This run uses the IHP SG13G2 PDK with a modified .lib file. The gates' delay, capacitance and power values were changed, so the results differ from those of the original IHP SG13G2. The other PDK files (.lef, .gds, wire RC) are unchanged.

[src/rtl/ps2_pkg.sv]
// rtl/ps2_pkg.sv - scan codes, prefixes, move bit indices and rx state type
package ps2_pkg;

   localparam logic [7:0] SC_W     = 8'h1D;
   localparam logic [7:0] SC_S     = 8'h1B;
   localparam logic [7:0] SC_A     = 8'h1C;
   localparam logic [7:0] SC_D     = 8'h23;
   localparam logic [7:0] SC_SPACE = 8'h29;
   localparam logic [7:0] SC_ENTER = 8'h5A;
   localparam logic [7:0] SC_UP    = 8'h75;
   localparam logic [7:0] SC_DOWN  = 8'h72;
   localparam logic [7:0] SC_LEFT  = 8'h6B;
   localparam logic [7:0] SC_RIGHT = 8'h74;

   localparam logic [7:0] PFX_EXT = 8'hE0;
   localparam logic [7:0] PFX_BRK = 8'hF0;

   localparam int MV_LEFT  = 3;
   localparam int MV_RIGHT = 2;
   localparam int MV_UP    = 1;
   localparam int MV_DOWN  = 0;

   typedef enum logic [1:0] {
      RX_IDLE,
      RX_DATA,
      RX_PARITY,
      RX_STOP
   } rx_state_e;

endpackage

[src/rtl/ps2_player_input_if.sv]
// rtl/ps2_player_input_if.sv - player control and received-byte outputs of the PS/2 input stage
interface ps2_player_input_if;

   logic [3:0] player_1_move_o;
   logic [3:0] player_2_move_o;
   logic       player_1_shoot_o;
   logic       player_2_shoot_o;
   logic [7:0] rx_byte_o;
   logic       rx_valid_o;
   logic       rx_error_o;

   modport master (
      output player_1_move_o, player_2_move_o, player_1_shoot_o, player_2_shoot_o,
      output rx_byte_o, rx_valid_o, rx_error_o
   );

   modport slave (
      input player_1_move_o, player_2_move_o, player_1_shoot_o, player_2_shoot_o,
      input rx_byte_o, rx_valid_o, rx_error_o
   );

endinterface

[src/rtl/ps2_rx.sv]
// rtl/ps2_rx.sv - PS/2 line synchroniser, frame receiver FSM and mid-frame timeout
module ps2_rx
   import ps2_pkg::*;
#(
   parameter int TIMEOUT_CYCLES = 50000,
   parameter int SYNC_STAGES    = 2
) (
   input  logic       clk_i,
   input  logic       reset_ni,
   input  logic       ps2_clk_i,
   input  logic       ps2_data_i,
   output logic [7:0] rx_byte_o,
   output logic       rx_valid_o,
   output logic       rx_error_o
);

   localparam int             CW      = $clog2(TIMEOUT_CYCLES + 1);
   localparam logic [CW-1:0]  TO_LAST = CW'(TIMEOUT_CYCLES - 1);

   logic [SYNC_STAGES-1:0] clk_sync;
   logic [SYNC_STAGES-1:0] data_sync;
   logic                   clk_prev;
   logic                   fall_edge;
   logic                   data_bit;

   rx_state_e   state, next_state;
   logic [7:0]  shreg;
   logic [2:0]  bit_cnt;
   logic        par_bit;
   logic [CW-1:0] to_cnt;
   logic        timeout_hit;
   logic        frame_ok;
   logic        frame_bad;

   // Lines idle high, so the chain resets to 1 to avoid a spurious edge on release
   always_ff @(posedge clk_i or negedge reset_ni) begin
      if (!reset_ni) begin
         clk_sync  <= '1;
         data_sync <= '1;
         clk_prev  <= 1'b1;
      end else begin
         clk_sync  <= {clk_sync[SYNC_STAGES-2:0], ps2_clk_i};
         data_sync <= {data_sync[SYNC_STAGES-2:0], ps2_data_i};
         clk_prev  <= clk_sync[SYNC_STAGES-1];
      end
   end

   assign fall_edge   = clk_prev & ~clk_sync[SYNC_STAGES-1];
   assign data_bit    = data_sync[SYNC_STAGES-1];
   assign timeout_hit = (state != RX_IDLE) && (to_cnt == TO_LAST) && !fall_edge;

   always_ff @(posedge clk_i or negedge reset_ni) begin
      if (!reset_ni) state <= RX_IDLE;
      else           state <= next_state;
   end

   always_comb begin
      next_state = state;
      if (timeout_hit) begin
         next_state = RX_IDLE;
      end else if (fall_edge) begin
         case (state)
            RX_IDLE:   if (!data_bit) next_state = RX_DATA;
            RX_DATA:   if (bit_cnt == 3'd7) next_state = RX_PARITY;
            RX_PARITY: next_state = RX_STOP;
            RX_STOP:   next_state = RX_IDLE;
            default:   next_state = RX_IDLE;
         endcase
      end
   end

   always_comb begin
      frame_ok  = 1'b0;
      frame_bad = 1'b0;
      if (state == RX_STOP && fall_edge) begin
         if (data_bit && (^{shreg, par_bit})) frame_ok  = 1'b1;
         else                                 frame_bad = 1'b1;
      end
   end

   always_ff @(posedge clk_i or negedge reset_ni) begin
      if (!reset_ni) begin
         shreg      <= '0;
         bit_cnt    <= '0;
         par_bit    <= 1'b0;
         to_cnt     <= '0;
         rx_byte_o  <= '0;
         rx_valid_o <= 1'b0;
         rx_error_o <= 1'b0;
      end else begin
         if (fall_edge) begin
            case (state)
               RX_IDLE:   bit_cnt <= '0;
               RX_DATA: begin
                  shreg   <= {data_bit, shreg[7:1]};
                  bit_cnt <= bit_cnt + 3'd1;
               end
               RX_PARITY: par_bit <= data_bit;
               default:   ;
            endcase
         end

         // Saturating so a stuck line reports exactly one timeout
         if (fall_edge || state == RX_IDLE) to_cnt <= '0;
         else if (to_cnt != TO_LAST)        to_cnt <= to_cnt + 1'b1;

         rx_valid_o <= frame_ok;
         rx_error_o <= frame_bad | timeout_hit;
         if (frame_ok) rx_byte_o <= shreg;
      end
   end

endmodule

[src/rtl/ps2_player_input.sv]
// rtl/ps2_player_input.sv - PS/2 set-2 decoder holding both players' move and fire keys
module ps2_player_input
   import ps2_pkg::*;
#(
   parameter int TIMEOUT_CYCLES = 50000,
   parameter int SYNC_STAGES    = 2
) (
   input  logic             clk_i,
   input  logic             reset_ni,
   input  logic             ps2_clk_i,
   input  logic             ps2_data_i,
   ps2_player_input_if.master bus
);

   logic [7:0] rx_byte;
   logic       rx_valid;
   logic       rx_error;

   logic       ext, brk;
   logic [3:0] p1_move, p2_move;
   logic       p1_shoot, p2_shoot;

   ps2_rx #(
      .TIMEOUT_CYCLES (TIMEOUT_CYCLES),
      .SYNC_STAGES    (SYNC_STAGES)
   ) u_rx (
      .clk_i      (clk_i),
      .reset_ni   (reset_ni),
      .ps2_clk_i  (ps2_clk_i),
      .ps2_data_i (ps2_data_i),
      .rx_byte_o  (rx_byte),
      .rx_valid_o (rx_valid),
      .rx_error_o (rx_error)
   );

   // Any receive error drops pending prefixes so they cannot attach to a later code
   always_ff @(posedge clk_i or negedge reset_ni) begin
      if (!reset_ni) begin
         ext      <= 1'b0;
         brk      <= 1'b0;
         p1_move  <= '0;
         p2_move  <= '0;
         p1_shoot <= 1'b0;
         p2_shoot <= 1'b0;
      end else if (rx_error) begin
         ext <= 1'b0;
         brk <= 1'b0;
      end else if (rx_valid) begin
         if (rx_byte == PFX_EXT) begin
            ext <= 1'b1;
         end else if (rx_byte == PFX_BRK) begin
            brk <= 1'b1;
         end else begin
            ext <= 1'b0;
            brk <= 1'b0;
            if (!ext) begin
               case (rx_byte)
                  SC_W:     p1_move[MV_UP]    <= ~brk;
                  SC_S:     p1_move[MV_DOWN]  <= ~brk;
                  SC_A:     p1_move[MV_LEFT]  <= ~brk;
                  SC_D:     p1_move[MV_RIGHT] <= ~brk;
                  SC_SPACE: p1_shoot          <= ~brk;
                  SC_ENTER: p2_shoot          <= ~brk;
                  default:  ;
               endcase
            end else begin
               case (rx_byte)
                  SC_UP:    p2_move[MV_UP]    <= ~brk;
                  SC_DOWN:  p2_move[MV_DOWN]  <= ~brk;
                  SC_LEFT:  p2_move[MV_LEFT]  <= ~brk;
                  SC_RIGHT: p2_move[MV_RIGHT] <= ~brk;
                  SC_ENTER: p2_shoot          <= ~brk;
                  default:  ;
               endcase
            end
         end
      end
   end

   assign bus.player_1_move_o  = p1_move;
   assign bus.player_2_move_o  = p2_move;
   assign bus.player_1_shoot_o = p1_shoot;
   assign bus.player_2_shoot_o = p2_shoot;
   assign bus.rx_byte_o        = rx_byte;
   assign bus.rx_valid_o       = rx_valid;
   assign bus.rx_error_o       = rx_error;

endmodule
[src/flat_wrapper.sv]
// flat-port wrapper written by rule: the top's interface ports become plain ports
module ps2_player_input_flat import ps2_pkg::*;
#(
   parameter int TIMEOUT_CYCLES = 50000,
   parameter int SYNC_STAGES    = 2
)
  (clk_i, reset_ni, ps2_clk_i, ps2_data_i, bus_player_1_move_o, bus_player_2_move_o, bus_player_1_shoot_o, bus_player_2_shoot_o, bus_rx_byte_o, bus_rx_valid_o, bus_rx_error_o);
  ps2_player_input_if bus_i ();
  input  logic clk_i;
  input  logic reset_ni;
  input  logic ps2_clk_i;
  input  logic ps2_data_i;
  output wire logic [$bits(bus_i.player_1_move_o)-1:0] bus_player_1_move_o;
  output wire logic [$bits(bus_i.player_2_move_o)-1:0] bus_player_2_move_o;
  output wire logic [$bits(bus_i.player_1_shoot_o)-1:0] bus_player_1_shoot_o;
  output wire logic [$bits(bus_i.player_2_shoot_o)-1:0] bus_player_2_shoot_o;
  output wire logic [$bits(bus_i.rx_byte_o)-1:0] bus_rx_byte_o;
  output wire logic [$bits(bus_i.rx_valid_o)-1:0] bus_rx_valid_o;
  output wire logic [$bits(bus_i.rx_error_o)-1:0] bus_rx_error_o;
  assign bus_player_1_move_o = bus_i.player_1_move_o;
  assign bus_player_2_move_o = bus_i.player_2_move_o;
  assign bus_player_1_shoot_o = bus_i.player_1_shoot_o;
  assign bus_player_2_shoot_o = bus_i.player_2_shoot_o;
  assign bus_rx_byte_o = bus_i.rx_byte_o;
  assign bus_rx_valid_o = bus_i.rx_valid_o;
  assign bus_rx_error_o = bus_i.rx_error_o;
  ps2_player_input #(.TIMEOUT_CYCLES(TIMEOUT_CYCLES), .SYNC_STAGES(SYNC_STAGES)) u_core (.clk_i(clk_i), .reset_ni(reset_ni), .ps2_clk_i(ps2_clk_i), .ps2_data_i(ps2_data_i), .bus(bus_i));
endmodule
[config.mk]
export PLATFORM = ihp-sg13g2
export DESIGN_NAME = ps2_player_input_flat
export DESIGN_NICKNAME = d
export VERILOG_FILES = /design/src/rtl/ps2_pkg.sv /design/src/rtl/ps2_player_input_if.sv /design/src/rtl/ps2_rx.sv /design/src/rtl/ps2_player_input.sv /design/src/flat_wrapper.sv
export SDC_FILE = /design/constraint.sdc
export NUM_CORES = 1
export LEC_CHECK = 0
export ABC_CLOCK_PERIOD_IN_PS = 1610
export CAP_MARGIN = 20
export CORE_ASPECT_RATIO = 0.6
export CORE_MARGIN = 20
export CORE_UTILIZATION = 46
export CTS_CLUSTER_DIAMETER = 30
export DETAILED_ROUTE_END_ITERATION = 10
export DONT_BUFFER_PORTS = 1
export GPL_ROUTABILITY_DRIVEN = 0
export GPL_TIMING_DRIVEN = 0
export LIB_FILES = /design/modified/sg13g2_stdcell_typ_1p20V_25C.lib
export PLACE_DENSITY_LB_ADDON = 0.1
export SLEW_MARGIN = 30
export SYNTH_ARGS = -nofsm -noshare
export SYNTH_HDL_FRONTEND = slang
export SYNTH_SLANG_ARGS = --single-unit
[constraint.sdc]
create_clock -name clk_i -period 1.61 [get_ports clk_i]
set_input_delay 0.0805 -clock clk_i [delete_from_list [all_inputs] [get_ports clk_i]]
set_output_delay 0.0805 -clock clk_i [all_outputs]
set_load 0.01 [all_outputs]
[ihp-sg13g2_excerpts/config.mk]
# From ihp-sg13g2/config.mk (excerpt)
# A value set with ?= is a default, which the design's own settings replace.
export DONT_USE_CELLS += \
sg13g2_lgcp_1 \
sg13g2_sighold \
sg13g2_slgcp_1 \
sg13g2_dfrbp_2
export IO_PLACER_V ?= Metal2
export IO_PLACER_H ?= Metal3
export CORE_MARGIN ?= 17.5
export PLACE_DENSITY ?= 0.65
export MIN_ROUTING_LAYER    ?= Metal2
export MAX_ROUTING_LAYER    ?= Metal5
[ihp-sg13g2_excerpts/tech.lef]
# From ihp-sg13g2/lef/sg13g2_tech.lef (excerpt)
LAYER Metal1
  TYPE ROUTING ;
  DIRECTION HORIZONTAL ;
  PITCH 0.42 ;
  WIDTH 0.16 ;
END Metal1
LAYER Metal2
  TYPE ROUTING ;
  DIRECTION VERTICAL ;
  PITCH 0.48 ;
  WIDTH 0.20 ;
END Metal2
LAYER Metal3
  TYPE ROUTING ;
  DIRECTION HORIZONTAL ;
  PITCH 0.42 ;
  WIDTH 0.20 ;
END Metal3
LAYER Metal4
  TYPE ROUTING ;
  DIRECTION VERTICAL ;
  PITCH 0.48 ;
  WIDTH 0.20 ;
END Metal4
LAYER Metal5
  TYPE ROUTING ;
  DIRECTION HORIZONTAL ;
  PITCH 0.42 ;
  WIDTH 0.20 ;
END Metal5
# From ihp-sg13g2/lef/sg13g2_stdcell.lef (excerpt)
SITE CoreSite
  CLASS CORE ;
  SIZE 0.48 BY 3.78 ;
END CoreSite
[ihp-sg13g2_excerpts/setRC.tcl]
# From ihp-sg13g2/setRC.tcl (excerpt)
# Resistance in kohm and capacitance in pF, per um of wire. Final timing uses extracted values instead.
set_layer_rc -layer Metal2 -resistance 2.53519E-03 -capacitance 1.69121E-04
set_layer_rc -layer Metal3 -resistance 1.54329E-03 -capacitance 1.82832E-04
set_layer_rc -layer Metal4 -resistance 6.31424E-04 -capacitance 1.66454E-04
set_layer_rc -layer Metal5 -resistance 6.84051E-04 -capacitance 8.57431E-05
set_wire_rc -signal -resistance 2.07259E-03 -capacitance 1.73072E-04
set_wire_rc -clock -resistance 2.48603E-03 -capacitance 1.44812E-04
[ihp-sg13g2_excerpts/modified/cells.lib]
/* Modified .lib (not the original IHP SG13G2 values) */
/* An excerpt, not the whole library; the values are the modified ones that the flow read. It holds,
   for a selection of cell families, the type with the most instances after synthesis of the first
   run. It also covers part of the worst setup path after synthesis of the first run. Some of that
   path's arcs have their delay table, with only the index points near the path's slews and loads.
   Where several tables fit an arc's edges, the slowest sets its delay; tables that set no delay on
   this path are left out. The other tables are samples, cut to their first index points. Other
   cells, attributes and tables are omitted. */
/* /design/modified/sg13g2_stdcell_typ_1p20V_25C.lib (modified) */
library (sg13g2_stdcell_typ_1p20V_25C) {
  delay_model : table_lookup;
  capacitive_load_unit (1,pf);
  leakage_power_unit : "1pW";
  time_unit : "1ns";
  voltage_unit : "1V";
  input_threshold_pct_fall : 50;
  input_threshold_pct_rise : 50;
  nom_voltage : 1.2;
  output_threshold_pct_fall : 50;
  output_threshold_pct_rise : 50;
  slew_lower_threshold_pct_fall : 20;
  slew_lower_threshold_pct_rise : 20;
  slew_upper_threshold_pct_fall : 80;
  slew_upper_threshold_pct_rise : 80;
  power_lut_template (POWER_7x7ds1) {
    variable_1 : input_transition_time;
    variable_2 : total_output_net_capacitance;
  }
  lu_table_template (TIMING_DELAY_7x7ds1) {
    variable_1 : input_net_transition;
    variable_2 : total_output_net_capacitance;
  }
  power_lut_template (passive_POWER_7x1ds1) {
    variable_1 : input_transition_time;
  }
  cell (sg13g2_a21oi_1) {
    area : 9.072;
    cell_leakage_power : 82.4234;
    pin (Y) {
      direction : "output";
      function : "!((A1*A2)+B1)";
      timing () {
        related_pin : "A1";
        timing_sense : negative_unate;
        timing_type : combinational;
        cell_rise (TIMING_DELAY_7x7ds1) {
          index_1 ("0.0186, 0.0966, 0.174");
          index_2 ("0.001, 0.0234, 0.039");
          values ( \
            "0.0539467, 0.205508, 0.309046", \
            "0.083545, 0.242836, 0.346862", \
            "0.0997471, 0.27422, 0.379569" \
          );
        }
      }
    }
    pin (A1) {
      direction : "input";
      capacitance : 0.00217002;
    }
    pin (A2) {
      direction : "input";
      capacitance : 0.00219563;
    }
    pin (B1) {
      direction : "input";
      capacitance : 0.00207237;
    }
  }
  cell (sg13g2_and2_1) {
    area : 9.072;
    cell_leakage_power : 132.106;
    pin (X) {
      direction : "output";
      function : "(A*B)";
      timing () {
        related_pin : "A";
        timing_sense : positive_unate;
        timing_type : combinational;
        cell_rise (TIMING_DELAY_7x7ds1) {
          index_1 ("0.0186, 0.0966");
          index_2 ("0.001, 0.0234, 0.039");
          values ( \
            "0.0590048, 0.120223, 0.159119", \
            "0.0876536, 0.149738, 0.188566" \
          );
        }
      }
    }
    pin (A) {
      direction : "input";
      capacitance : 0.00249171;
    }
    pin (B) {
      direction : "input";
      capacitance : 0.0024854;
    }
  }
  cell (sg13g2_buf_2) {
    area : 9.072;
    cell_leakage_power : 103.481;
    pin (X) {
      direction : "output";
      function : "A";
      timing () {
        related_pin : "A";
        timing_sense : positive_unate;
        timing_type : combinational;
        cell_rise (TIMING_DELAY_7x7ds1) {
          index_1 ("0.0186, 0.0966, 0.174");
          index_2 ("0.001, 0.0468");
          values ( \
            "0.0555076, 0.12494", \
            "0.0925733, 0.163076", \
            "0.116556, 0.188525" \
          );
        }
      }
    }
    pin (A) {
      direction : "input";
      capacitance : 0.00269784;
    }
  }
  cell (sg13g2_dfrbpq_1) {
    area : 48.9888;
    cell_leakage_power : 255.258;
    pin (Q) {
      direction : "output";
      function : "IQ";
      timing () {
        related_pin : "CLK";
        timing_sense : non_unate;
        timing_type : rising_edge;
        cell_rise (TIMING_DELAY_7x7ds1) {
          index_1 ("0.0186, 0.0966, 0.174");
          index_2 ("0.001, 0.0234");
          values ( \
            "0.171943, 0.243712", \
            "0.213271, 0.285672", \
            "0.241507, 0.313775" \
          );
        }
      }
    }
    pin (CLK) {
      direction : "input";
      capacitance : 0.00282507;
      internal_power () {
        rise_power (passive_POWER_7x1ds1) {
          index_1 ("0.0186, 0.0966");
          values ( \
            "0.00751182, 0.00724914" \
          );
        }
      }
    }
    pin (D) {
      direction : "input";
      capacitance : 0.00144801;
    }
    pin (RESET_B) {
      direction : "input";
      capacitance : 0.00518839;
    }
    ff (IQ,IQN) {
      clear : "RESET_B'";
      clocked_on : "CLK";
      next_state : "D";
    }
  }
  cell (sg13g2_inv_1) {
    area : 5.4432;
    cell_leakage_power : 29.6115;
    pin (Y) {
      direction : "output";
      function : "!(A)";
      timing () {
        related_pin : "A";
        timing_sense : negative_unate;
        timing_type : combinational;
        cell_rise (TIMING_DELAY_7x7ds1) {
          index_1 ("0.0186, 0.0966");
          index_2 ("0.001, 0.0234");
          values ( \
            "0.0183026, 0.0755582", \
            "0.0354517, 0.113367" \
          );
        }
      }
    }
    pin (A) {
      direction : "input";
      capacitance : 0.00232263;
    }
  }
  cell (sg13g2_mux2_1) {
    area : 18.144;
    cell_leakage_power : 150.267;
    pin (X) {
      direction : "output";
      function : "(!S*A0)+(S*A1)";
      timing () {
        related_pin : "A0";
        timing_sense : positive_unate;
        timing_type : combinational;
        cell_rise (TIMING_DELAY_7x7ds1) {
          index_1 ("0.0186, 0.0966");
          index_2 ("0.001, 0.0234, 0.039");
          values ( \
            "0.0598771, 0.1134, 0.147043", \
            "0.0867929, 0.140568, 0.174284" \
          );
        }
      }
      internal_power () {
        related_pin : "S";
        rise_power (POWER_7x7ds1) {
          index_1 ("0.0186, 0.0966");
          index_2 ("0.001, 0.0234");
          values ( \
            "0.00735218, 0.00766047", \
            "0.0072782, 0.00757085" \
          );
        }
      }
    }
    pin (A0) {
      direction : "input";
      capacitance : 0.00266933;
    }
    pin (A1) {
      direction : "input";
      capacitance : 0.00276923;
    }
    pin (S) {
      direction : "input";
      capacitance : 0.0048483;
    }
  }
  cell (sg13g2_nand2_1) {
    area : 7.2576;
    cell_leakage_power : 60.9342;
    pin (Y) {
      direction : "output";
      function : "!(A*B)";
    }
    pin (A) {
      direction : "input";
      capacitance : 0.00227988;
    }
    pin (B) {
      direction : "input";
      capacitance : 0.00235271;
    }
  }
  cell (sg13g2_nand4_1) {
    area : 10.8864;
    pin (Y) {
      direction : "output";
      function : "!(A*B*C*D)";
      timing () {
        related_pin : "C";
        timing_sense : negative_unate;
        timing_type : combinational;
        cell_fall (TIMING_DELAY_7x7ds1) {
          index_1 ("0.0186, 0.0966, 0.174");
          index_2 ("0.001, 0.0234, 0.039");
          values ( \
            "0.0894844, 0.290539, 0.428972", \
            "0.118469, 0.324425, 0.463329", \
            "0.138722, 0.353882, 0.49357" \
          );
        }
      }
      timing () {
        related_pin : "D";
        timing_sense : negative_unate;
        timing_type : combinational;
        cell_fall (TIMING_DELAY_7x7ds1) {
          index_1 ("0.0966, 0.174, 0.3294");
          index_2 ("0.001, 0.0234, 0.039");
          values ( \
            "0.122937, 0.327683, 0.466571", \
            "0.142945, 0.354183, 0.493679", \
            "0.172314, 0.400037, 0.543041" \
          );
        }
      }
    }
    pin (A) {
      direction : "input";
      capacitance : 0.00226811;
    }
    pin (B) {
      direction : "input";
      capacitance : 0.00237817;
    }
    pin (C) {
      direction : "input";
      capacitance : 0.00239297;
    }
    pin (D) {
      direction : "input";
      capacitance : 0.00236948;
    }
  }
  cell (sg13g2_nor2_1) {
    area : 7.2576;
    cell_leakage_power : 62.1926;
    pin (Y) {
      direction : "output";
      function : "!(A+B)";
    }
    pin (A) {
      direction : "input";
      capacitance : 0.00255417;
    }
    pin (B) {
      direction : "input";
      capacitance : 0.00245201;
    }
  }
  cell (sg13g2_nor2_2) {
    area : 10.8864;
    pin (Y) {
      direction : "output";
      function : "!(A+B)";
      timing () {
        related_pin : "B";
        timing_sense : negative_unate;
        timing_type : combinational;
        cell_rise (TIMING_DELAY_7x7ds1) {
          index_1 ("0.0186, 0.0966");
          index_2 ("0.001, 0.0234");
          values ( \
            "0.0316821, 0.101304", \
            "0.0526166, 0.135907" \
          );
        }
      }
    }
    pin (A) {
      direction : "input";
      capacitance : 0.00487479;
    }
    pin (B) {
      direction : "input";
      capacitance : 0.00470763;
    }
  }
  cell (sg13g2_nor4_2) {
    area : 21.7728;
    pin (Y) {
      direction : "output";
      function : "!(A+B+C+D)";
      timing () {
        related_pin : "B";
        timing_sense : negative_unate;
        timing_type : combinational;
        cell_rise (TIMING_DELAY_7x7ds1) {
          index_1 ("0.174, 0.3294");
          index_2 ("0.001, 0.0468");
          values ( \
            "0.15125, 0.437725", \
            "0.174456, 0.478795" \
          );
        }
      }
    }
    pin (A) {
      direction : "input";
      capacitance : 0.00483746;
    }
    pin (B) {
      direction : "input";
      capacitance : 0.00480241;
    }
    pin (C) {
      direction : "input";
      capacitance : 0.00476453;
    }
    pin (D) {
      direction : "input";
      capacitance : 0.00464853;
    }
  }
  cell (sg13g2_o21ai_1) {
    area : 9.072;
    cell_leakage_power : 78.5168;
    pin (Y) {
      direction : "output";
      function : "!((A1+A2)*B1)";
      timing () {
        related_pin : "A1";
        timing_sense : negative_unate;
        timing_type : combinational;
        cell_rise (TIMING_DELAY_7x7ds1) {
          index_1 ("0.0186, 0.0966");
          index_2 ("0.001, 0.0234, 0.039");
          values ( \
            "0.0748625, 0.250462, 0.370702", \
            "0.10679, 0.286756, 0.407313" \
          );
        }
      }
    }
    pin (A1) {
      direction : "input";
      capacitance : 0.00374242;
    }
    pin (A2) {
      direction : "input";
      capacitance : 0.00370807;
    }
    pin (B1) {
      direction : "input";
      capacitance : 0.00356269;
    }
  }
  cell (sg13g2_or2_1) {
    area : 9.072;
    cell_leakage_power : 94.2139;
    pin (X) {
      direction : "output";
      function : "(A+B)";
      timing () {
        related_pin : "A";
        timing_sense : positive_unate;
        timing_type : combinational;
        cell_rise (TIMING_DELAY_7x7ds1) {
          index_1 ("0.0186, 0.0966");
          index_2 ("0.001, 0.0234");
          values ( \
            "0.052421, 0.113777", \
            "0.0869833, 0.148826" \
          );
        }
      }
    }
    pin (A) {
      direction : "input";
      capacitance : 0.00271563;
    }
    pin (B) {
      direction : "input";
      capacitance : 0.00252683;
    }
  }
  cell (sg13g2_xnor2_1) {
    area : 14.5152;
    cell_leakage_power : 120.756;
    pin (Y) {
      direction : "output";
      function : "!(A^B)";
      timing () {
        related_pin : "B";
        timing_sense : positive_unate;
        timing_type : combinational;
        when : "A";
        cell_fall (TIMING_DELAY_7x7ds1) {
          index_1 ("0.0966, 0.174, 0.3294");
          index_2 ("0.001, 0.0234");
          values ( \
            "0.0790081, 0.150192", \
            "0.0948085, 0.166872", \
            "0.117462, 0.191531" \
          );
        }
      }
      internal_power () {
        related_pin : "B";
        rise_power (POWER_7x7ds1) {
          index_1 ("0.0186, 0.0966, 0.174");
          index_2 ("0.001, 0.0234");
          values ( \
            "0.00604554, 0.00602042", \
            "0.00578928, 0.00590909", \
            "0.00579352, 0.00591969" \
          );
        }
      }
    }
    pin (A) {
      direction : "input";
      capacitance : 0.00432878;
    }
    pin (B) {
      direction : "input";
      capacitance : 0.003918;
    }
  }
}
The following results are with the modified .lib, not the original.
* Word-level counts from Yosys, hierarchy flattened
Cells that the tools add are included.
** Word-level totals
- Input port bits :: 4
- Output and inout bits :: 20
- Logic and storage cells :: 104
- Register bits after elaboration :: 57
** Cells by class
- Muxes and demuxes :: 20
- Bitwise operators :: 8
- Reduce and logical (&&, ||, !) cells :: 29
- Eq/ne operators :: 22
- Add/sub/neg operators :: 2
** Operators by type and width (number)
- AND reduction 6 bit :: 9
- == test 8 x 7 -> 1 bit, second input constant :: 5
- two-way mux 16 bit :: 2
- == test 8 x 5 -> 1 bit, second input constant :: 3
- adder 16 x 1 -> 16 bit, second input constant :: 1
- == test 16 bit, second input constant :: 1
- == test 8 x 6 -> 1 bit, second input constant :: 2
- == test 8 bit, second input constant :: 2
- != test 16 bit, second input constant :: 1
- two-way mux 1 bit :: 12
- AND reduction 2 bit :: 5
- nonzero test 2 bit :: 5
- parity 9 bit :: 1
- two-way mux 2 bit :: 4
- case mux 2 bit (4 select lines) :: 1
- != test 3 bit, second input constant :: 2
- NOT 1 bit :: 6
- case mux 3 bit (2 select lines) :: 1
- AND reduction 5 bit :: 1
- == test 2 bit, second input constant :: 2
- logical AND 1 bit :: 4
- adder 3 x 1 -> 3 bit, second input constant :: 1
- == test 3 bit, second input constant :: 1
- != test 3 x 2 -> 1 bit, second input constant :: 1
- 8 further kinds :: 8

* Logic depth before layout (Yosys ltp)
Gate-level depths: netlist of the first run.
- Depth in word-level cells :: 6
- Mapped depth :: 6
- Depth with buffers taken out :: 5

* By module
Synthesis of the first run repeated with hierarchy kept, for this count alone.
** Unflattened totals
- Cells, all modules :: 238
- Area, all modules :: 4795.5 um^2
** Modules (own cells, without submodules)
- ps2_rx :: cells each 178, area each 3654.2 um^2, times used 1, sequential area each 2204.5 um^2
- ps2_player_input :: cells each 60, area each 1141.3 um^2, times used 1, sequential area each 587.9 um^2

* Worst setup path after synthesis of the first run
No wires, ideal clock.
- Kind :: register to register
- Start :: register u_core.u_rx.to_cnt[2]
- End :: register u_core.u_rx.to_cnt[15]
- Library setup time :: 132 ps
- Arrival :: 981 ps
- Path buffers :: 0
- Path slack :: 497 ps
- Cell stages (with the launch flop) :: 6
- Clock period less this slack :: 1113 ps
- Required time :: 1478 ps
- Cells stage by stage :: dfrbpq_1 > nand4_1 > nor4_2 > nand4_1 > xnor2_1 > nor2_2
** Between the ends
- Word-level cells in the longest chain between the ends :: 3
- Elaborated cells between the ends (all ways) :: 5
- Those cells by class :: add/sub (1); eq/ne (1); mux (2); reduce/logical (1)
** Ends and longest elaborated chain
- start, declared :: RTL line ps2_rx.sv:30 : logic [CW-1:0] to_cnt;
- start signal, assigned :: RTL line ps2_rx.sv:105 : else if (to_cnt != TO_LAST) to_cnt <= to_cnt + 1'b1;
- adder 16 x 1 -> 16 bit :: RTL line ps2_rx.sv:105
- two-way mux 16 bit :: RTL line ps2_rx.sv:105
- two-way mux 16 bit :: RTL line ps2_rx.sv:104 : if (fall_edge || state == RX_IDLE) to_cnt <= '0;
Parallel ways exist; a longest one is shown, timed or not. The select of a mux whose other input is x is not followed.
A chain may end at the register's enable or synchronous reset.

* Final worst setup path of the first run
Same ends and word-level chain as after synthesis.

* Use of the excerpt's cells after synthesis of the first run
** Instances and area
- dfrbpq_1 :: number 57, total area 2792.4 um^2
- mux2_1 :: number 24, total area 435.5 um^2
- nor2_1 :: number 23, total area 166.9 um^2
- xnor2_1 :: number 15, total area 217.7 um^2
- nand2_1 :: number 12, total area 87.1 um^2
- nand4_1 :: number 11, total area 119.8 um^2
- inv_1 :: number 11, total area 59.9 um^2
- a21oi_1 :: number 9, total area 81.6 um^2
- o21ai_1 :: number 8, total area 72.6 um^2
- and2_1 :: number 6, total area 54.4 um^2
- buf_2 :: number 3, total area 27.2 um^2
- or2_1 :: number 3, total area 27.2 um^2
- nor4_2 :: number 1, total area 21.8 um^2
- nor2_2 :: number 1, total area 10.9 um^2
- types not in the excerpt (13) :: number 55, total area 596.9 um^2
- total :: number 239, total area 4771.8 um^2

* Worst setup path after synthesis of the first run, arc by arc
No wires, ideal clock.
** Start of the path
- Kind :: register to register
- Launch clock arrival :: 0.0000 ns
** Arc by arc
- dfrbpq_1 :: timing arc CLK to Q, edge in and out rise to rise, input slew 0.0000 ns, fanout 4, load 0.0115 pF, arc delay 0.1955 ns, output arrival 0.1955 ns
- nand4_1 :: timing arc C to Y, edge in and out rise to fall, input slew 0.0630 ns, fanout 6, load 0.0175 pF, arc delay 0.2561 ns, output arrival 0.4516 ns
- nor4_2 :: timing arc B to Y, edge in and out fall to rise, input slew 0.2535 ns, fanout 4, load 0.0113 pF, arc delay 0.2296 ns, output arrival 0.6812 ns
- nand4_1 :: timing arc D to Y, edge in and out rise to fall, input slew 0.1744 ns, fanout 1, load 0.0039 pF, arc delay 0.1704 ns, output arrival 0.8515 ns
- xnor2_1 :: timing arc B to Y, edge in and out fall to fall, input slew 0.1015 ns, fanout 1, load 0.0046 pF, arc delay 0.0914 ns, output arrival 0.9430 ns
- nor2_2 :: timing arc B to Y, edge in and out fall to rise, input slew 0.0374 ns, fanout 1, load 0.0014 pF, arc delay 0.0382 ns, output arrival 0.9811 ns
** At the end point
- Arrival :: 0.9811 ns
- Required time :: 1.4781 ns
- Path slack :: 0.4970 ns

The following results are with the modified .lib, not the original.
==> flow_summary.yaml, run 1 <==
worst_setup_path:
  cp.arrival_ns: 1.54
  cp.required_ns: 1.80
  startpoint_type: "flop"
  r2r_start: "u_core.u_rx.to_cnt[2]"
  crit_type: "reg -> reg"
  max_stage_delay_ns: 0.36
  worst_path_max_delay_cell: "nand4_1"
  crit_chain: "nand4_1, nor4_2, nand4_1, xnor2_1, nor2_2"
  critPathMaxFanout: 6
  cpMostUsedCell: "nand4_1"
  cp-end-kind: "flop"
  ff2ff_path_depth: 5
  r2r_setup_slack_ns: 0.27
  rr_endpoint: "u_core.u_rx.to_cnt[15]"
clock_tree:
  cts_root_buf: "buf_4"
  cts.sinks: 57
  cts_resized: 0
  cts_tree: "built"
  cts.clk_slew.worst_paths_ns: 0.03
  clock_latency_ns: 0.33
  cts_setup_buffers: 0
  h-tree-depth: 4
  clockBufferDepth: 2
  numCtsBuffers: 17
global_routing:
  overflow: 0
  grt_pass1_wl_um: 11400
  grt_antenna_before_repair: 0
  grt_pass1_vias: 1930
  grt_max_degree: 58
  track_usage_pct: 5.11
cells_and_area:
  drive_gt1_share_pct: 11.1
  nFillCells: 542
  fin_nets: 270
  postLayoutCoreUtil_pct: 54.0
  layout_common_cells: "dfrbpq_1 (57), mux2_1 (24), nor2_1 (23), buf_8 (16), xnor2_1 (15)"
  n_antenna_cell: 0
  final_common_cell: "dfrbpq_1"
  syn2layout_area_growth_pct: 12.1
sta:
  fin_skew_ns: 0.00338
  period_share_pct: 83.4
  setup_viol: 0
  drv_fanout: 2
  slew_violations: 0
  maxSlewHeadroom_pct: 84.9
  hold_viol_final: 0
  hold_ws_ns: 0.152
  tightest_slew_ns: 0.378
  tns_ns: 0
  setup_ws_ns: 0.267
  max_freq_mhz: 744
  min_period_ns: 1.34
  rsz0062_at_grt: "false"
routing:
  vias: 1752
  viasPerCell: 6.46
  antenna_left: 0
  drt_iter0_drc: 101
  wl_um: 6940
  first_pass_iters: 4
  wl_per_cell_um: 25.6
  drc: 0
hold_path:
  hold_start: "ps2_clk_i"
  whs_endpoint: "u_core.u_rx.clk_sync[0]"
  min_path_type: "in -> reg"
  min_path_cells: 2
placement:
  port_buffers: 0
  pre_cts_slack_ns: 0.265
  dp_hpwl_um: 4860
logic_synthesis:
  synth_area_per_cell_um2: 20.0
  synth.distinct_cells: 27
  netlist_instances: 239
  yosysWarnings: 1
  synthDominantCellAreaShare_pct: 58.5
  ys_top_cells_by_area: "dfrbpq_1 (59%), mux2_1 (9.1%), xnor2_1 (4.6%)"
  yosysTopAreaCell: "dfrbpq_1"
  syn-num-nets: 243
  synth_area_um2: 4770
  ys_ff_latch: 57
  yosysSeqAreaShare_pct: 58.5
floorplan:
  die_y_um: 119
  num_rows: 20
  ioPinCount: 24
  start_util_pct: 48.2
  coreArea_um2: 9910
  nWellTaps: 0
  die_w_um: 171
  dieArea_um2: 20400
power:
  power_density_nw_per_um2: 600
  irDropWorstVdd_uv: 4910
  p_leak_nw: 205
status:
  status: "finished, violations left"
  violations: "max-fanout violations"
run:
  cap_violations: 0
layer usage:
metal   part of all wire [%]  wire (um)  track usage [%]
Metal2                    47       3230             10.6
Metal3                    53       3670             9.87
Metal4                  0.53         37                0
Metal5                     0          0                0
per-stage QoR:
stage          instance area (um^2)  total power, mW  instances
2_1_floorplan                  4770             2.01        239
3_3_place_gp                   4770             2.13        239
3_5_place_dp                   4800             2.15        243
4_1_cts                        5290             3.22        269
5_1_grt                        5350             3.40        271
6_report                       5350             3.21        271
critical path, delay by kind of cell (launching register included):
family | cells | cell delay [ns]
AND/OR/NAND/NOR | 4 | 0.88
XOR/XNOR | 1 | 0.10
flip-flops | 1 | 0.22
layout make-up:
type	count	area (um^2)	share of cell area, %
plain buffers	4	34.5	0.644
clock buffers	24	455	8.51
inverters	11	59.9	1.12
flip-flops and latches	57	2790	52.2
multi-input cells	167	1890	35.2
repair buffers	8	123	2.31
registers in the layout (all words and copies together), names as in the netlist:
name                         flops
u_core.brk                       1
u_core.bus.player_1_move_o       4
u_core.bus.player_1_shoot_o      1
u_core.bus.player_2_move_o       4
u_core.bus.player_2_shoot_o      1
u_core.ext                       1
u_core.u_rx.bit_cnt              3
u_core.u_rx.clk_prev             1
u_core.u_rx.clk_sync             2
u_core.u_rx.data_sync            2
u_core.u_rx.par_bit              1
u_core.u_rx.rx_byte_o            8
u_core.u_rx.rx_error_o           1
u_core.u_rx.rx_valid_o           1
u_core.u_rx.shreg                8
u_core.u_rx.state                2
u_core.u_rx.to_cnt              16
Yosys cell counts:
master    count
or2_1         3
a22oi_1       2
nand4_1      11
and3_1        2
nor2_1       23
nand2_1      12
buf_2         3
and2_1        6
o21ai_1       8
a21o_1        4
nor3_1        7
inv_1        11
nor4_2        1
dfrbpq_1     57
nand3b_1      4
nand3_1       6
mux2_1       24
buf_1         1
or3_1         2
xnor2_1      15
nor4_1        8
nand2b_1      5
nor2_2        1
xor2_1        5
a21oi_1       9
or4_1         2
nor2b_1       7
how the worst max path moves through the flow:
stage                                from                      to  cells past startpoint
floorplan           u_core.u_rx.to_cnt[2]  u_core.u_rx.to_cnt[15]                      5
global placement    u_core.u_rx.to_cnt[2]  u_core.u_rx.to_cnt[15]                      5
detailed placement  u_core.u_rx.to_cnt[2]  u_core.u_rx.to_cnt[15]                      5
CTS                 u_core.u_rx.to_cnt[2]  u_core.u_rx.to_cnt[15]                      5
global route        u_core.u_rx.to_cnt[2]  u_core.u_rx.to_cnt[15]                      5
finish              u_core.u_rx.to_cnt[2]  u_core.u_rx.to_cnt[15]                      5
report_power, final:
part | switching, mW | internal [mW]
Combinational | 0.237 | 0.247
Sequential | 0.154 | 1.51
Clock | 0.413 | 0.647
Total | 0.805 | 2.41
cells by family (layout without fill, tap and decap cells):
family	Yosys count	count (layout)	synth area share [%]
and+or+nand+nor	100	100	19.5
muxes	24	24	9.13
xor gates and xnor gates	20	20	6.08
buffers and inverters	15	47	1.98
DFF	57	57	58.5
AOI/OAI and AO/OA	23	23	4.75
repair_timing:
item                                    CTS  global route
endpoints found under the hold margin    59            57
hold buffers                              2             2
endpoints found under the setup margin    0             0
Power figures use the tool's default switching activity.
==> run 2: changes to the inputs <==
- ABC_CLOCK_PERIOD_IN_PS: 1610 -> 1400
- clock period: 1.61 -> 1.4 ns (I/O delays scaled with it)
The following results are with the modified .lib, not the original.
==> run 2 against run 1 <==
- the flow still finishes with violations (max-fanout violations)
- worst setup slack worse by 0.13 ns
- fmax up 6.4%
- register-to-register slack worse by 0.13 ns
- critical endpoint is now u_core.bus.player_1_move_o[3]
- first-iteration DRC count down 13%
- final area up 0.64%
- via count down 1.1%
- non-clock buffer count up 4
- highest routed layer unchanged
- die area unchanged
- sequential power up 15%
- final cell count up 1.5%
==> flow_summary.yaml, run 2 (same netlist as run 1, synthesis figures left out) <==
routing:
  first_pass_iters: 3
  wl_um: 6910
  antenna_left: 0
  drt_iter0_drc: 88
  vias: 1733
  viasPerCell: 6.30
  wl_per_cell_um: 25.1
  drc: 0
cells_and_area:
  final_common_cell: "dfrbpq_1"
  largest_reg_flops: 16
  seqCellArea_um2: 2790
  reg.largest.list: "u_core.u_rx.to_cnt: 16 flops, u_core.u_rx.rx_byte_o: 8 flops, u_core.u_rx.shreg: 8 flops"
  n_antenna_cell: 0
  drive_gt1_share_pct: 11.6
  nFillCells: 539
  layout_common_cells: "dfrbpq_1 (57), mux2_1 (24), nor2_1 (23), buf_8 (16), xnor2_1 (15)"
  regMostFlops: "u_core.u_rx.to_cnt"
  multi_input_area_um2: 1890
  syn2layout_area_growth_pct: 12.9
  fin_nets: 274
global_routing:
  grt_antenna_before_repair: 0
  grt_max_degree: 58
  grt_pass1_vias: 1930
  grt_pass1_wl_um: 11400
  track_usage_pct: 5.11
  overflow: 0
sta:
  period_share_pct: 90.2
  setup_viol: 0
  max_freq_mhz: 792
  tightest_slew_ns: 0.256
  drv_fanout: 2
  maxSlewHeadroom_pct: 89.8
  tns_ns: 0
  min_period_ns: 1.26
  hold_viol_final: 0
  rsz0062_at_grt: "false"
  fin_skew_ns: 0.00348
  slew_violations: 0
power:
  pwr-share-clk_pct: 33.0
  p_total_mw: 3.69
  pwr-share-comb_pct: 15.1
  intPower_mw: 2.77
  p_leak_nw: 203
  switching_share_pct: 25.0
  pwr-share-seq_pct: 51.9
  irDropWorstVdd_uv: 4790
  p_switching_mw: 0.924
  power_density_nw_per_um2: 686
floorplan:
  nWellTaps: 0
  dieArea_um2: 20400
  coreArea_um2: 9910
  start_util_pct: 48.2
  num_rows: 20
  ioPinCount: 24
  die_y_um: 119
  die_w_um: 171
clock_tree:
  clockBufferDepth: 2
  clock_latency_ns: 0.32
  cts_root_buf: "buf_4"
  cts.sinks: 57
  cts.clk_slew.worst_paths_ns: 0.03
  cts_tree: "built"
  h-tree-depth: 4
  numCtsBuffers: 17
worst_setup_path:
  startpoint_type: "flop"
  max_stage_delay_ns: 0.26
  crit_type: "reg -> reg"
  cp-end-kind: "flop"
  cp_top_family: "simple AND/OR/NAND/NOR gates"
  cpMostUsedCell: "nor3_1"
  cp.required_ns: 1.60
  r2r_setup_slack_ns: 0.14
  critPathMaxFanout: 5
  crit_chain: "or3_1, nor3_1, nand4_1, nor3_1, mux2_1"
  worst_path_max_delay_cell: "dfrbpq_1"
  crit_buf_inv: 0
  cp.arrival_ns: 1.46
run:
  cap_violations: 0
placement:
  dp_hpwl_um: 4860
  port_buffers: 0
hold_path:
  min_path_type: "in -> reg"
status:
  status: "finished, violations left"
  violations: "max-fanout violations"
run 2: changes by cell type in the layout (fill, tap and decap cells not counted):
| cell | before | now |
|---|---|---|
| buf_2 | 10 | 11 |
| buf_1 | 5 | 8 |
| nor2b_1 | 7 | 6 |
| nor2b_2 | 0 | 1 |
run 2: cell type report:
| type | count | share of cell area [%] |
|---|---|---|
| flip-flops and latches | 57 | 51.9 |
| multi-input cells | 167 | 35.1 |
| clock buffers | 24 | 8.46 |
| repair buffers | 12 | 2.86 |
| inverters | 11 | 1.11 |
| plain buffers | 4 | 0.640 |
run 2: power by group through the flow:
stage	Clock (mW)	Sequential, mW	Combinational, mW
finish	1.22	1.92	0.557
global route	1.33	1.95	0.628
CTS	1.25	1.93	0.533
detailed placement	0	1.94	0.528
global placement	0	1.94	0.505
floorplan	0	1.88	0.433
run 2: routing by layer:
layer   routed length [um]  GRT usage, %
Metal5                   0             0
Metal4                  36             0
Metal2                3300          10.6
Metal3                3580          9.87
run 2: path summary, 6_finish.rpt:
kind / startpoint / end / cells past startpoint
worst max register to register: u_core.u_rx.rx_byte_o[7] / u_core.bus.player_1_move_o[3] / 5
worst min-delay path: ps2_clk_i / u_core.u_rx.clk_sync[0] / 2
worst max-delay path: u_core.u_rx.rx_byte_o[7] / u_core.bus.player_1_move_o[3] / 5
worst min register to register: u_core.u_rx.clk_sync[0] / u_core.u_rx.clk_sync[1] / 0
min in group asynchronous: reset_ni / u_core.u_rx.rx_byte_o[6] / 2
max in group asynchronous: reset_ni / u_core.u_rx.to_cnt[5] / 2
run 2: stage by stage:
step           instances  worst slack (ns)  utilization (%)  hold slack [ns]  cell area (um^2)
2_1_floorplan        239             0.287                -            0.122              4770
3_3_place_gp         239            0.0948             48.2            0.124              4770
3_5_place_dp         243            0.0553             48.5            0.125              4800
4_1_cts              269            0.0345             53.4           -0.140              5290
5_1_grt              275            0.0351             54.4            0.122              5390
6_report             275             0.137             54.4            0.143              5390
run 2: worst register-to-register path: stages (launching register included):
cell and delay, ns:
dfrbpq_1 0.26, or3_1 0.19, nor3_1 0.17, nand4_1 0.21
nor3_1 0.16, mux2_1 0.15
run 2: timing repair:
| action | in CTS | in global routing |
|---|---|---|
| endpoints found under the setup margin | 0 | 12 |
| hold endpoints to repair | 59 | 57 |
| setup buffers | 0 | 4 |
| hold buffers | 2 | 2 |
| resized for setup | 0 | 1 |
==> run 3: changes to the inputs <==
- CORE_MARGIN: 20 -> 22
The following results are with the modified .lib, not the original.
==> run 3 against run 2 <==
- wire length up 3.1%
- final area fell by 0.13%
- via count rose by 2.9%
- worst setup slack better by 0.032 ns
- non-clock buffer count decreased by 1
- sequential power hardly changed
- the run still ends with max-fanout violations unresolved
==> flow_summary.yaml, run 3 (same netlist as run 1, synthesis figures left out) <==
routing:
  first_pass_iters: 4
  wl_um: 7130
  drt_iter0_drc: 98
  metal2_length_um: 3420
  wl_per_cell_um: 26.0
  drc: 0
  dr_wl_metal4_um: 26
  viasPerCell: 6.51
  vias: 1783
  antenna_left: 0
  wl_metal3_um: 3680
cells_and_area:
  multi_input_area_um2: 1890
  n_antenna_cell: 0
  stdcell_area_um2: 5380
  syn2layout_area_growth_pct: 12.7
  layout_common_cells: "dfrbpq_1 (57), mux2_1 (24), nor2_1 (23), buf_8 (16), xnor2_1 (15)"
  final_common_cell: "dfrbpq_1"
  fin_nets: 273
  seqCellArea_um2: 2790
  nFillCells: 526
  regMostFlops: "u_core.u_rx.to_cnt"
  drive_gt1_share_pct: 11.7
  largest_reg_flops: 16
  reg.largest.list: "u_core.u_rx.to_cnt: 16 flops, u_core.u_rx.rx_byte_o: 8 flops, u_core.u_rx.shreg: 8 flops"
  stdcell_count: 274
placement:
  pre_cts_slack_ns: 0.0704
  dp_hpwl_um: 4960
  port_buffers: 0
  dp_cells: 243
  place_area_um2: 4800
floorplan:
  die_y_um: 123
  ioPinCount: 24
  start_util_pct: 48.2
  die_w_um: 175
  nWellTaps: 0
  coreArea_um2: 9910
  num_rows: 20
  dieArea_um2: 21600
clock_tree:
  clock_latency_ns: 0.33
  cts_tree: "built"
  h-tree-depth: 4
  clockBufferDepth: 2
  cts.clk_slew.worst_paths_ns: 0.03
  cts_root_buf: "buf_4"
  numCtsBuffers: 17
  cts.sinks: 57
status:
  status: "finished, violations left"
  violations: "max-fanout violations"
sta:
  fin_skew_ns: 0.00815
  setup_viol: 0
  maxSlewHeadroom_pct: 89.0
  period_share_pct: 87.9
  min_period_ns: 1.23
  setup_ws_ns: 0.169
  tightest_slew_ns: 0.276
  hold_viol_final: 0
  max_freq_mhz: 812
  drv_fanout: 2
  rsz0062_at_grt: "false"
  slew_violations: 0
  tns_ns: 0
power:
  switching_share_pct: 25.3
  irDropWorstVdd_uv: 4430
  intPower_mw: 2.77
  p_switching_mw: 0.938
  p_leak_nw: 205
  power_density_nw_per_um2: 690
  pwr-share-seq_pct: 51.8
  pwr-share-comb_pct: 15.0
  pwr-share-clk_pct: 33.2
hold_path:
  min_path_cells: 2
  min_path_type: "in -> reg"
  whs_endpoint: "u_core.u_rx.clk_sync[0]"
  hold_start: "ps2_clk_i"
global_routing:
  overflow: 0
  track_usage_pct: 4.87
  grt_antenna_before_repair: 0
  grt_pass1_vias: 1893
  grt_pass1_wl_um: 11700
  grt_max_degree: 58
worst_setup_path:
  critPathMaxFanout: 8
  r2r_setup_slack_ns: 0.17
  crit_type: "reg -> reg"
  cp.required_ns: 1.60
  startpoint_type: "flop"
  r2r_start: "u_core.u_rx.state[1]"
  cp-end-kind: "flop"
  rr_endpoint: "u_core.u_rx.rx_byte_o[7]"
  ff2ff_path_depth: 7
  cp.arrival_ns: 1.43
run:
  cap_violations: 0
## run 3: changes by cell type in the layout (fill, tap and decap cells not counted)
cell   before  now
buf_1       8    7
## run 3: layout make-up
class | count | share of cell area (%)
plain buffers | 4 | 0.641
clock buffers | 24 | 8.47
inverters | 11 | 1.11
multi-input cells | 167 | 35.1
flip-flops and latches | 57 | 51.9
repair buffers | 11 | 2.73
## run 3: how the worst max path moves through the flow
stage,startpoint,end,slack (ns),cells past startpoint
finish,u_core.u_rx.state[1],u_core.u_rx.rx_byte_o[7],0.17,7
global route,u_core.u_rx.to_cnt[8],u_core.u_rx.to_cnt[1],0.05,6
CTS,u_core.u_rx.to_cnt[2],u_core.u_rx.to_cnt[15],0.05,5
detailed placement,u_core.u_rx.to_cnt[2],u_core.u_rx.to_cnt[15],0.07,5
global placement,u_core.u_rx.to_cnt[2],u_core.u_rx.to_cnt[15],0.10,5
floorplan,u_core.u_rx.to_cnt[2],u_core.u_rx.to_cnt[15],0.29,5
## run 3: worst max-delay path: stages (launching register included)
cell      delay [ns]
dfrbpq_1        0.21
buf_1           0.14
nand3_1         0.14
or3_1           0.16
mux2_1          0.09
buf_2           0.08
buf_1           0.17
mux2_1          0.13
## run 3: power groups by stage
| stage | clock network [mW] | registers (mW) | logic, mW |
|---|---|---|---|
| 2_1_floorplan | 0 | 1.88 | 0.433 |
| 3_3_place_gp | 0 | 1.94 | 0.504 |
| 3_5_place_dp | 0 | 1.94 | 0.527 |
| 4_1_cts | 1.26 | 1.93 | 0.533 |
| 5_1_grt | 1.34 | 1.95 | 0.633 |
| 6_report | 1.23 | 1.92 | 0.555 |
## run 3: routing by layer
metal   up-vias  global-route usage, %  part of all wire [%]
Metal1      951                      -                     -
Metal4        0                      0                  0.36
Metal2      824                   10.5                    48
Metal5        -                      0                     0
Metal3        8                   9.07                    52
## run 3: what timing repair did
action,4_1_cts,5_1_grt
hold endpoints to repair,59,57
setup buffers,0,3
endpoints found under the setup margin,0,11
hold buffers,2,2
gates resized for setup,0,1
## run 3: metrics by stage
step           utilization [%]  power, mW  hold slack [ns]
2_1_floorplan                -       2.31            0.122
3_3_place_gp              48.2       2.45            0.124
3_5_place_dp              48.5       2.47            0.124
4_1_cts                   53.4       3.72           -0.142
5_1_grt                   54.3       3.92            0.123
6_report                  54.3       3.71            0.138
